**src/rtl/snitch_ro_cache_cfg_ctrl.sv**
```systemverilog
// snitch_ro_cache_cfg_ctrl
// Runtime configuration sequencer for the read-only cache. It accepts
// WRITE_RULE / SET_ENABLE / FLUSH commands from a register-file-side port and
// drives the cache enable, flush handshake and address-rule inputs. Before it
// changes rules, disables the cache or flushes it, the block drains every
// in-flight cached read. It counts those reads by snooping the AR and R-last
// handshakes on the demux Cache port.
//
// Ports:
//   clk_i, rst_ni                 clock, asynchronous active-low reset
//   cmd_valid_i / cmd_ready_o     command handshake (ready only in Idle)
//   cmd_op_i                      0 WRITE_RULE, 1 SET_ENABLE, 2 FLUSH, 3 reserved
//   cmd_idx_i, cmd_start_i,
//   cmd_end_i, cmd_en_i           command operands
//   busy_o, done_o                command in progress / one-cycle completion pulse
//   err_o, err_clr_i              sticky error flag and its clear
//   cache_ar_hs_i,
//   cache_r_last_hs_i             snooped Cache-port handshakes
//   enable_o, flush_valid_o,
//   flush_ready_i                 cache enable and flush handshake
//   start_addr_o, end_addr_o      per-rule cacheable region
//   outstanding_o                 current outstanding cached-read count
module snitch_ro_cache_cfg_ctrl #(
  parameter int unsigned AxiAddrWidth = 0,
  parameter int unsigned NrAddrRules  = 1,
  parameter int unsigned MaxTrans     = 0,
  parameter logic        EnableRst    = 1'b0,
  // Widths are clamped to 1 so the unconfigured defaults still elaborate.
  localparam int unsigned AddrW = (AxiAddrWidth > 0) ? AxiAddrWidth : 1,
  localparam int unsigned IdxW  = (NrAddrRules > 1) ? $clog2(NrAddrRules) : 1,
  localparam int unsigned CntW  = (MaxTrans > 0) ? $clog2(MaxTrans + 1) : 1
) (
  input  logic                                clk_i,
  input  logic                                rst_ni,
  input  logic                                cmd_valid_i,
  output logic                                cmd_ready_o,
  input  logic [1:0]                          cmd_op_i,
  input  logic [IdxW-1:0]                     cmd_idx_i,
  input  logic [AddrW-1:0]                    cmd_start_i,
  input  logic [AddrW-1:0]                    cmd_end_i,
  input  logic                                cmd_en_i,
  output logic                                busy_o,
  output logic                                done_o,
  output logic                                err_o,
  input  logic                                err_clr_i,
  input  logic                                cache_ar_hs_i,
  input  logic                                cache_r_last_hs_i,
  output logic                                enable_o,
  output logic                                flush_valid_o,
  input  logic                                flush_ready_i,
  output logic [NrAddrRules-1:0][AddrW-1:0]   start_addr_o,
  output logic [NrAddrRules-1:0][AddrW-1:0]   end_addr_o,
  output logic [CntW-1:0]                     outstanding_o
);

  typedef enum logic [1:0] {
    StIdle,
    StDrain,
    StFlush,
    StApply
  } state_e;

  typedef enum logic [1:0] {
    OpWriteRule = 2'd0,
    OpSetEnable = 2'd1,
    OpFlush     = 2'd2,
    OpRsvd      = 2'd3
  } op_e;

  state_e state_q, state_d;

  // Latched command
  op_e              op_q;
  logic [IdxW-1:0]  idx_q;
  logic [AddrW-1:0] start_cmd_q, end_cmd_q;
  logic             en_cmd_q;
  logic             bad_q;
  logic             en_saved_q;

  // Registered outputs
  logic                              enable_q, enable_d;
  logic                              flush_q, flush_d;
  logic                              done_q, done_d;
  logic                              err_q, err_d;
  logic [NrAddrRules-1:0][AddrW-1:0] start_q, end_q;
  logic [CntW-1:0]                   cnt_q, cnt_d;

  // Decode of the incoming command
  op_e  cmd_op;
  logic idx_ok;
  logic cmd_bad;
  logic cmd_accept;

  assign cmd_op     = op_e'(cmd_op_i);
  assign idx_ok     = (32'(cmd_idx_i) < NrAddrRules);
  assign cmd_bad    = (cmd_op == OpRsvd) || ((cmd_op == OpWriteRule) && !idx_ok);
  assign cmd_accept = (state_q == StIdle) && cmd_valid_i;

  // --------------------------------------------------------------------------
  // Outstanding-read counter
  // --------------------------------------------------------------------------
  logic cnt_inc, cnt_dec, cnt_err;

  assign cnt_inc = cache_ar_hs_i && !cache_r_last_hs_i;
  assign cnt_dec = cache_r_last_hs_i && !cache_ar_hs_i;

  always_comb begin
    cnt_d   = cnt_q;
    cnt_err = 1'b0;
    if (cnt_inc) begin
      if (cnt_q == CntW'(MaxTrans)) cnt_err = 1'b1;
      else                          cnt_d   = cnt_q + 1'b1;
    end else if (cnt_dec) begin
      if (cnt_q == '0) cnt_err = 1'b1;
      else             cnt_d   = cnt_q - 1'b1;
    end
  end

  // --------------------------------------------------------------------------
  // FSM: state register
  // --------------------------------------------------------------------------
  always_ff @(posedge clk_i or negedge rst_ni) begin
    if (!rst_ni) state_q <= StIdle;
    else         state_q <= state_d;
  end

  // --------------------------------------------------------------------------
  // FSM: next-state logic
  // --------------------------------------------------------------------------
  always_comb begin
    state_d = state_q;
    case (state_q)
      StIdle: begin
        if (cmd_valid_i) begin
          case (cmd_op)
            OpWriteRule: state_d = idx_ok ? StDrain : StApply;
            OpSetEnable: state_d = cmd_en_i ? StApply : StDrain;
            OpFlush:     state_d = StDrain;
            default:     state_d = StApply;
          endcase
        end
      end
      StDrain: begin
        if (cnt_q == '0) state_d = (op_q == OpSetEnable) ? StApply : StFlush;
      end
      StFlush: begin
        if (flush_ready_i) state_d = StApply;
      end
      StApply: state_d = StIdle;
      default: state_d = StIdle;
    endcase
  end

  // --------------------------------------------------------------------------
  // FSM: output logic (next values of the registered outputs)
  // --------------------------------------------------------------------------
  logic rule_we;
  logic err_cmd;

  always_comb begin
    enable_d = enable_q;
    flush_d  = flush_q;
    done_d   = (state_d == StApply);
    rule_we  = 1'b0;
    err_cmd  = 1'b0;
    case (state_q)
      StIdle: begin
        if (cmd_valid_i) begin
          err_cmd = cmd_bad;
          // The cache is switched off as soon as a draining command is taken.
          if (state_d == StDrain) enable_d = 1'b0;
        end
      end
      StDrain: begin
        if (state_d == StFlush) flush_d = 1'b1;
      end
      StFlush: begin
        // Valid is only dropped once the handshake completes.
        if (flush_ready_i) flush_d = 1'b0;
      end
      StApply: begin
        if (!bad_q) begin
          case (op_q)
            OpWriteRule: begin
              rule_we  = 1'b1;
              enable_d = en_saved_q;
            end
            OpSetEnable: enable_d = en_cmd_q;
            OpFlush:     enable_d = en_saved_q;
            default:     enable_d = enable_q;
          endcase
        end
      end
      default: ;
    endcase
  end

  // A new error in the same cycle takes priority over the clear.
  always_comb begin
    err_d = err_q;
    if (cnt_err || err_cmd) err_d = 1'b1;
    else if (err_clr_i)     err_d = 1'b0;
  end

  // --------------------------------------------------------------------------
  // Datapath registers
  // --------------------------------------------------------------------------
  always_ff @(posedge clk_i or negedge rst_ni) begin
    if (!rst_ni) begin
      enable_q    <= EnableRst;
      flush_q     <= 1'b0;
      done_q      <= 1'b0;
      err_q       <= 1'b0;
      cnt_q       <= '0;
      start_q     <= '0;
      end_q       <= '0;
      op_q        <= OpWriteRule;
      idx_q       <= '0;
      start_cmd_q <= '0;
      end_cmd_q   <= '0;
      en_cmd_q    <= 1'b0;
      bad_q       <= 1'b0;
      en_saved_q  <= 1'b0;
    end else begin
      enable_q <= enable_d;
      flush_q  <= flush_d;
      done_q   <= done_d;
      err_q    <= err_d;
      cnt_q    <= cnt_d;
      if (cmd_accept) begin
        op_q        <= cmd_op;
        idx_q       <= cmd_idx_i;
        start_cmd_q <= cmd_start_i;
        end_cmd_q   <= cmd_end_i;
        en_cmd_q    <= cmd_en_i;
        bad_q       <= cmd_bad;
        en_saved_q  <= enable_q;
      end
      // bad_q guarantees idx_q is in range here.
      if (rule_we) begin
        start_q[idx_q] <= start_cmd_q;
        end_q[idx_q]   <= end_cmd_q;
      end
    end
  end

  assign cmd_ready_o   = (state_q == StIdle);
  assign busy_o        = (state_q != StIdle);
  assign done_o        = done_q;
  assign err_o         = err_q;
  assign enable_o      = enable_q;
  assign flush_valid_o = flush_q;
  assign start_addr_o  = start_q;
  assign end_addr_o    = end_q;
  assign outstanding_o = cnt_q;

endmodule
```
**config.mk**
```make
export PLATFORM = asap7
export DESIGN_NAME = snitch_ro_cache_cfg_ctrl
export DESIGN_NICKNAME = d
export VERILOG_FILES = /design/src/rtl/snitch_ro_cache_cfg_ctrl.sv
export SDC_FILE = /design/constraint.sdc
export NUM_CORES = 1
export LEC_CHECK = 0
export BUFFER_PORTS_ARGS = -buffer_cell BUFx4_ASAP7_75t_R
export CORE_MARGIN = 1.2
export CORE_UTILIZATION = 53
export CORNER = TC
export CTS_CLUSTER_DIAMETER = 5
export CTS_CLUSTER_SIZE = 14
export DETAILED_ROUTE_END_ITERATION = 12
export PLACE_DENSITY = 0.79
export SLEW_MARGIN = 5
export SYNTH_ARGS = -nofsm -noshare
export SYNTH_HDL_FRONTEND = slang
export SYNTH_SLANG_ARGS = --single-unit
```
**constraint.sdc**
```tcl
# times in ps, capacitances in fF
create_clock -name clk_i -period 205 [get_ports clk_i]
set_input_delay 10.25 -clock clk_i [delete_from_list [all_inputs] [get_ports clk_i]]
set_output_delay 10.25 -clock clk_i [all_outputs]
set_load 3 [all_outputs]
```
==> flow_summary.ini, run 1 <==
[route]
avgRoutedWirePerCell_um = 1.23
routed_via_density = 5.28
detailedRoute.firstIterationViolations = 13
vias = 881
final_antenna_net_count = 0
pre_antenna_drt_iters = 3
totalWireLength_um = 206
drc = 0

[hold_path]
hp-class = in -> reg
holdPathEnd = err_o
hold_path_depth = 3
min_from = cache_ar_hs_i

[run_status]
status = finished clean

[floorplan]
die_width_um = 7.19
num_rows = 17
initial_utilization = 0.564
die-height_um = 7.19
core-area_um2 = 21.6
floorplan.die_area_um2 = 51.7
ioPinCount = 22

[placed_design]
dpl_worst_slack_ps = 4.85
post-dp-hpwl_um = 156
gp_routability_congestion = 0.483
portBuffers = 20

[grt]
grt_overflow_total = 0
maximum_number_of_pins_on_one_net_before_global_route_repair = 17
grt_pass1_vias = 853
first_pass_grt_wire_length_um = 356
groute.usage.overall = 0.0547

[cells_and_area]
filler_cell_count = 127
drive_above_1_share = 0.406
post-route-util = 0.796
fin_nets = 147
insertedDiodeCount = 0
flow.area_growth_from_synthesis_pct = 41.2

[critical_path]
worstRegToRegCells = 5
critPathLaunchType = flop
critPathCaptureType = flop
timing.critical_path.cells = BUFx3 -> INVx1 -> AND4x1 -> AO21x1 -> OR2x2
timing.critical_path.fanout_max = 4
setup.worst_path.class = reg -> reg
critPathBufInv = 2
worst_ep_required_time_ps = 236
timing.rr.start = state_q[0]
crit_path_top_delay_cell = DFFASRHQNx1
rr_endpoint = done_o
slowest_delay_ps = 78
worst-r2r-setup-slack_ps = 5
critical-path-top-delay-family = flip-flops
cp.arrival_ps = 231

[clock_tree]
cts_made_buffers = 3
cts-htree-levels = 1
clock-sinks = 16
clock_path_buffers = 2
clkLatencyLatePin_ps = 44
worst_setup_hold_path_clk_slew_ps = 29
tritoncts_clock_tree = built
cts-root-buf = BUFx2

[power]
peakVddDrop_mv = 11.5
leakage_nw = 11.7
swShare = 0.360
p_int_uw = 316
report.power.total_uw = 494
power_density_mw_per_mm2 = 28800
power_switching_uw = 178
p_clk_frac = 0.122
combinationalPowerShare = 0.489
power_frac_seq = 0.390

[synthesis]
synth-main-ff-cell = DFFASRHQNx1
yosys.cell_types.count = 26
syn_inst = 82
postSynthAreaPerCell_um2 = 0.148
postSynth.asyncResetShare = 1.00
synth_seq_area_share = 0.499
synthesis.area_um2 = 12.2
yosys_register_bits = 16
ys_warn_count = 1

[timing]
unrepaired_setup_endpoints_after_global_routing = false
relSlewSlack = 0.787
period_needed_ps = 200
layout_worst_path_cycle_share = 0.976
drv_slew = 0
setup_tns_ps = 0
fin_skew_ps = 3.37
finalWorstSetupSlack_ps = 4.86
max_freq_mhz = 5000
setup_violations = 0
worst_slew_pin_slew_ps = 68.1
hold-worst-slack_ps = 4.62
report.final.hold_viol_count = 0

[job]
cap_viol_max_count = 0
-- sequential cells by signal, indices dropped and copies added, names as in the netlist --
register       count
op_q               2
state_q            2
bad_q              1
done_o             1
en_cmd_q           1
en_saved_q         1
enable_o           1
end_addr_o         1
end_cmd_q          1
err_o              1
flush_valid_o      1
idx_q              1
start_addr_o       1
start_cmd_q        1
-- per-layer routing --
| metal | wire length (µm) | vias up | track usage |
|---|---|---|---|
| M5 | 14 | 0 | 0.0345 |
| M2 | 78 | 468 | 0.113 |
| M3 | 95 | 50 | 0.105 |
| M6 | 0 | 0 | 0 |
| M4 | 18 | 11 | 0.0164 |
| M7 | 0 | - | 0 |
| M1 | - | 352 | - |
-- cells in the mapped netlist (2+ instances only) --
| cell | instances | share of area |
|---|---|---|
| OR2x2 | 2 | 0.014 |
| NOR2x1 | 7 | 0.050 |
| INVx1 | 12 | 0.043 |
| AND2x2 | 3 | 0.022 |
| DFFASRHQNx1 | 16 | 0.50 |
| AO21x2 | 3 | 0.025 |
| OAI22x1 | 2 | 0.024 |
| AO21x1 | 6 | 0.043 |
| NAND2x1 | 6 | 0.043 |
| AOI21x1 | 4 | 0.038 |
| AND3x1 | 4 | 0.029 |
| OAI21x1 | 2 | 0.019 |
| OA21x2 | 2 | 0.017 |
-- kinds of logic after synthesis --
family,share of synthesized area
and+or+nand+nor,0.215
AOI/OAI and AO/OA,0.218
buffers and inverters,0.0612
other,0.00719
DFF,0.499
-- area by class of cell --
class	instances	area, µm²	area share
sequential	16	6.07	0.353
multi-input combinational	50	5.32	0.310
timing repair buffer	34	3.13	0.183
tap	34	0.991	0.0577
tie	17	0.744	0.0433
inverter	12	0.525	0.0306
clock buffer	4	0.394	0.0229
-- worst reg2reg max path: stages (launching register included) --
cell and delay (ps):
DFFASRHQNx1 78, BUFx3 30, INVx1 9, AND4x1 30, AO21x1 19, OR2x2 21
-- cells in the final DEF, fill, tap and decap left out, types with 2 or more instances in the layout --
| master | instances |
|---|---|
| OR2x2 | 2 |
| OAI21x1 | 2 |
| NAND2x1 | 6 |
| AND2x4 | 2 |
| OA21x2 | 2 |
| AO21x1 | 6 |
| AND2x2 | 2 |
| AND3x1 | 4 |
| BUFx4 | 19 |
| BUFx2 | 13 |
| OAI22x1 | 2 |
| INVx1 | 12 |
| AOI21x1 | 4 |
| BUFx3 | 4 |
| NOR2x1 | 7 |
| DFFASRHQNx1 | 16 |
| TIEHIx1 | 16 |
| AO21x2 | 3 |
-- per-stage QoR --
| stage | area [µm²] | cells |
|---|---|---|
| floorplan | 12.8 | 97 |
| global placement | 15.6 | 149 |
| detailed placement | 15.6 | 149 |
| CTS | 17.0 | 166 |
| global route | 17.2 | 167 |
| finish | 17.2 | 167 |
-- how the worst max path moves through the flow --
stage / from / cells past startpoint / endpoint / slack, ps
after global placement: state_q[0] / 4 / enable_o / 9
after detailed placement: state_q[0] / 4 / enable_o / 5
after CTS: state_q[0] / 4 / op_q[0] / 2
after floorplan: state_q[0] / 4 / enable_o / 12
final: state_q[0] / 5 / done_o / 5
after global routing: state_q[0] / 4 / op_q[0] / 0.3
-- timing repair --
item | 4_1_cts | 5_1_grt
pin swaps | 0 | 2
hold endpoints to repair | 23 | 0
gates resized for setup | 0 | 2
hold buffers | 10 | 0
setup endpoints to repair | 3 | 3
setup buffers | 3 | 1
-- power by group through the flow --
stage	sequential [mW]	clock [mW]	combinational, mW
floorplan	0.194	0	0.167
global placement	0.198	0	0.215
detailed placement	0.199	0	0.217
CTS	0.193	0.0605	0.237
global route	0.197	0.0634	0.254
finish	0.193	0.0601	0.242
No activity file was read; power rests on OpenSTA's default activity.
==> run 2: changes to the inputs <==
--- a/config.mk
+++ b/config.mk
@@ -5,14 +5,15 @@
 export SDC_FILE = /design/constraint.sdc
 export NUM_CORES = 1
 export LEC_CHECK = 0
+export ABC_AREA = 1
 export BUFFER_PORTS_ARGS = -buffer_cell BUFx4_ASAP7_75t_R
 export CORE_MARGIN = 1.2
-export CORE_UTILIZATION = 53
+export CORE_UTILIZATION = 54
 export CORNER = TC
 export CTS_CLUSTER_DIAMETER = 5
 export CTS_CLUSTER_SIZE = 14
 export DETAILED_ROUTE_END_ITERATION = 12
-export PLACE_DENSITY = 0.79
+export PLACE_DENSITY = 0.8
 export SLEW_MARGIN = 5
 export SYNTH_ARGS = -nofsm -noshare
 export SYNTH_HDL_FRONTEND = slang
==> flow_summary.ini, run 2 <==
[clock_tree]
cts-root-buf = BUFx2
worst_setup_hold_path_clk_slew_ps = 27
cts-htree-levels = 1
clock-sinks = 16
tritoncts_clock_tree = built
clkLatencyLatePin_ps = 43
clock_path_buffers = 2
cts_made_buffers = 3

[timing]
report.final.hold_viol_count = 0
max_freq_mhz = 4920
unrepaired_setup_endpoints_after_global_routing = true
worst_slew_pin_slew_ps = 68.7
layout_worst_path_cycle_share = 0.991
relSlewSlack = 0.785
fin_skew_ps = 2.93
period_needed_ps = 203
setup_violations = 0
setup_tns_ps = 0
drv_slew = 0

[route]
vias = 950
top_layer = M5
drc = 0
detailedRoute.firstIterationViolations = 9
wire_length_on_m3_um = 123
routed_via_density = 5.05
wl_m2_um = 84
pre_antenna_drt_iters = 3
dr_wl_m4_um = 20
avgRoutedWirePerCell_um = 1.28
totalWireLength_um = 241
final_antenna_net_count = 0

[grt]
grt_overflow_total = 0
groute.usage.overall = 0.0629
grt_pass1_vias = 971
maximum_number_of_pins_on_one_net_before_global_route_repair = 17
first_pass_grt_wire_length_um = 417

[job]
cap_viol_max_count = 0

[synthesis]
yosys.cell_types.count = 26
synth_seq_area_share = 0.450
yosys_register_bits = 16
yosys-top-cells-count = INVx1, DFFASRHQNx1, AO21x1, NOR2x1, OAI21x1
synth_top_cell_area_share = 0.450
synthesis.area_um2 = 13.5
syn_inst = 100
top_post_synthesis_cells_by_area = DFFASRHQNx1, INVx1, AO21x1
postSynthAreaPerCell_um2 = 0.135
postSynth.asyncResetShare = 1.00
netlist.top_cell.by_area = DFFASRHQNx1
synth-main-ff-cell = DFFASRHQNx1
ys_warn_count = 1
synth_most_common_cell = INVx1

[critical_path]
setup.worst_path.class = reg -> reg
worstRegToRegCells = 6
cp.arrival_ps = 243
timing.rr.start = state_q[1]
critPathCaptureType = flop
cp_common_cell = BUFx6f
worst_ep_required_time_ps = 244
rr_endpoint = op_q[1]
crit_path_top_delay_cell = DFFASRHQNx1
slowest_delay_ps = 66
critical-path-top-delay-family = buffers and inverters
worst-r2r-setup-slack_ps = 2
timing.critical_path.fanout_max = 5
critPathLaunchType = flop
timing.critical_path.cells = BUFx3 -> NAND3x2 -> BUFx6f -> BUFx6f -> NOR2x1 -> AO21x1
critPathBufInv = 3

[floorplan]
die-height_um = 7.40
initial_utilization = 0.598
num_rows = 17
ioPinCount = 22
floorplan.die_area_um2 = 54.7
die_width_um = 7.40
core-area_um2 = 22.6

[placed_design]
dpl-instance-area_um2 = 17.6
portBuffers = 20
post-dp-hpwl_um = 196
gp_routability_congestion = 0.475
numPlacedInstances = 175

[cells_and_area]
layout.cells.most_common = INVx1
flow.area_growth_from_synthesis_pct = 39.9
layout.area.seq_um2 = 6.07
fin_nets = 169
stdcell_area_um2 = 18.9
layout.cells.most_common_list = INVx1, BUFx4, DFFASRHQNx1, TIEHIx1, BUFx3
multi_input_comb_area_um2 = 5.74
insertedDiodeCount = 0
filler_cell_count = 105
registers_with_the_most_flip_flops = op_q x2, state_q x2
drive_above_1_share = 0.377
stdcell_count = 188

[power]
peakVddDrop_mv = 15.1
power_density_mw_per_mm2 = 26500
leakage_nw = 13.7

[hold_path]
hp-class = in -> async

[run_status]
status = finished clean
[run 2: changes by cell type in the layout (fill, tap and decap cells not counted), sizes merged, moves of 2 or more]
cell   previous run  this run
INV              12        26
BUF              38        43
NAND3             0         4
AND3              5         2
NOR3              0         3
OAI21             2         5
AO21              9        11
NAND2             7         5
[run 2: how the worst max path moves through the flow]
stage | start | endpoint | cells past startpoint
finish | state_q[1] | op_q[1] | 6
global route | state_q[1] | op_q[1] | 6
CTS | state_q[1] | end_addr_o | 6
detailed placement | state_q[1] | enable_o | 5
global placement | state_q[1] | enable_o | 5
floorplan | state_q[0] | enable_o | 6
[run 2: timing repair]
item | in CTS | in global routing
setup buffers | 3 | 1
pin swaps | 7 | 2
resized for setup | 3 | 5
hold endpoints to repair | 20 | 0
hold buffers | 6 | 0
endpoints found under the setup margin | 11 | 10
[run 2: power breakdown]
part / total, mW / switching (mW) / internal (mW)
logic: 0.292 / 0.147 / 0.145
clock network: 0.0428 / 0.0275 / 0.0153
registers: 0.166 / 0.0259 / 0.140
[run 2: layout make-up]
cell class / instances / area share
well taps: 34 / 0.0526
clock buffers: 3 / 0.0116
inverters: 26 / 0.0641
tie cells: 17 / 0.0394
multi-input cells: 52 / 0.304
repair buffers: 40 / 0.206
flip-flops and latches: 16 / 0.321
[run 2: tightest hold or removal path, delay by kind of cell]
kind	cells	cell delay, ps
buffers and inverters	3	75
[run 2: cells by family after synthesis]
logic type,synth area share
and+or+nand+nor,0.241
other,0.00649
AOI/OAI and AO/OA,0.176
DFF,0.450
buffers and inverters,0.126
[run 2: through the flow]
step,worst slack [ps],power (mW),hold slack (ps),utilization
finish,1.86,0.501,5.78,0.836
floorplan,13.6,0.360,-10.9,-
detailed placement,-4.93,0.432,18.2,0.780
global route,-6.87,0.523,5.81,0.836
CTS,-0.500,0.493,6.72,0.826
global placement,-1.27,0.428,17.7,0.780
[run 2: metal layers]
| metal | GRT usage | vias up |
|---|---|---|
| M7 | 0 | - |
| M6 | 0 | 0 |
| M5 | 0.0278 | 0 |
| M4 | 0.0207 | 13 |
| M3 | 0.137 | 39 |
| M2 | 0.121 | 502 |
| M1 | - | 396 |
==> run 3: changes to the inputs <==
--- a/config.mk
+++ b/config.mk
@@ -8,12 +8,11 @@
 export ABC_AREA = 1
 export BUFFER_PORTS_ARGS = -buffer_cell BUFx4_ASAP7_75t_R
 export CORE_MARGIN = 1.2
-export CORE_UTILIZATION = 54
+export CORE_UTILIZATION = 35
 export CORNER = TC
 export CTS_CLUSTER_DIAMETER = 5
 export CTS_CLUSTER_SIZE = 14
 export DETAILED_ROUTE_END_ITERATION = 12
-export PLACE_DENSITY = 0.8
 export SLEW_MARGIN = 5
 export SYNTH_ARGS = -nofsm -noshare
 export SYNTH_HDL_FRONTEND = slang
==> flow_summary.ini, run 3 (synthesis gave the netlist of run 2 again) <==
[run_status]
status = finished clean

[clock_tree]
cts-root-buf = BUFx2
clock_path_buffers = 2
tritoncts_clock_tree = built
cts-htree-levels = 1
cts_made_buffers = 3
clkLatencyLatePin_ps = 44
clock-sinks = 16
worst_setup_hold_path_clk_slew_ps = 29

[floorplan]
core-area_um2 = 36.6
ioPinCount = 22
num_rows = 22
floorplan.die_area_um2 = 74.1
initial_utilization = 0.369
die_width_um = 8.61
die-height_um = 8.61

[cells_and_area]
fin_nets = 170
drive_above_1_share = 0.385
flow.area_growth_from_synthesis_pct = 44.9
filler_cell_count = 203
registers_with_the_most_flip_flops = op_q x2, state_q x2
stdcell_area_um2 = 19.5
insertedDiodeCount = 0
layout.cells.most_common_list = INVx1, BUFx4, DFFASRHQNx1, TIEHIx1
layout.cells.most_common = INVx1
post-route-util = 0.534

[route]
pre_antenna_drt_iters = 2
detailedRoute.firstIterationViolations = 25
drc = 0
totalWireLength_um = 249
final_antenna_net_count = 0
routed_via_density = 4.94
avgRoutedWirePerCell_um = 1.25
vias = 987

[grt]
maximum_number_of_pins_on_one_net_before_global_route_repair = 17
groute.usage.overall = 0.0451
grt_pass1_vias = 974
grt_overflow_total = 0
first_pass_grt_wire_length_um = 430

[placed_design]
portBuffers = 20
gp_routability_congestion = 0.496
post-dp-hpwl_um = 194
dpl_worst_slack_ps = -3.21
dpl-instance-area_um2 = 17.5

[timing]
relSlewSlack = 0.764
report.final.hold_viol_count = 0
setup_violations = 0
finalWorstSetupSlack_ps = 0.724
layout_worst_path_cycle_share = 0.996
hold-worst-slack_ps = 3.93
period_needed_ps = 204
max_freq_mhz = 4900
unrepaired_setup_endpoints_after_global_routing = true
worst_slew_pin_slew_ps = 75.4
fin_skew_ps = 3.25
setup_tns_ps = 0
drv_slew = 0

[job]
cap_viol_max_count = 0

[critical_path]
timing.rr.start = state_q[0]
worst-r2r-setup-slack_ps = 0.7
setup.worst_path.class = reg -> reg
setup.worst_path.start = state_q[0]
critPathLaunchType = flop
cp.arrival_ps = 235
worst_setup_path_endpoint = enable_o
critPathCaptureType = flop
timing.critical_path.fanout_max = 4
rr_endpoint = enable_o
worst_ep_required_time_ps = 236
worstRegToRegCells = 6

[hold_path]
hp-class = in -> async

[power]
leakage_nw = 14.2
power_density_mw_per_mm2 = 27300
peakVddDrop_mv = 6.91
run 3: final cells by class:
class	instances	area [µm²]	share of cell area
flip-flops and latches	16	6.07	0.310
multi-input cells	52	5.80	0.297
repair buffers	41	4.04	0.207
well taps	44	1.28	0.0657
inverters	26	1.21	0.0619
tie cells	17	0.744	0.0381
clock buffers	4	0.394	0.0201
run 3: what timing repair did:
action / in CTS / in global routing
gates resized for setup: 2 / 7
endpoints found under the hold margin: 20 / 0
hold buffers: 6 / 0
pin swaps: 2 / 4
endpoints found under the setup margin: 9 / 9
gates cloned: 1 / 0
setup buffers: 3 / 5
run 3: worst max-delay path: stages, from the launching register on:
cell,delay [ps]
DFFASRHQNx1,71
BUFx6f,28
NAND3x2,24
OAI21x1,23
INVx1,15
OAI21x1,14
NAND2x2,14
run 3: where the power goes:
| group | internal (mW) | switching, mW | leakage (nW) |
|---|---|---|---|
| Combinational | 0.155 | 0.150 | 11.1 |
| Sequential | 0.140 | 0.0284 | 2.67 |
| Clock | 0.0314 | 0.0298 | 0.443 |
run 3: routing by layer:
layer,share of wire,GRT usage,wire (µm),up-vias
M1,-,-,-,399
M6,0,0,0,0
M2,0.40,0.0957,100,537
M5,0.048,0.0221,12,0
M3,0.48,0.0865,119,39
M4,0.068,0.0158,17,12
M7,0,0,0,-
run 3: worst min path at each step:
stage	from	cells past startpoint	endpoint	slack (ps)
final	rst_ni	3	start_addr_o	4
after global routing	cmd_start_i	3	start_cmd_q	4
after CTS	rst_ni	3	start_addr_o	6
after detailed placement	rst_ni	1	start_addr_o	19
after global placement	rst_ni	1	start_addr_o	19
after floorplan	rst_ni	0	bad_q	-11
run 3: stage by stage:
step,power [mW],std cells
5_1_grt,0.558,200
3_3_place_gp,0.421,181
3_5_place_dp,0.422,181
2_1_floorplan,0.360,115
6_report,0.534,200
4_1_cts,0.506,195
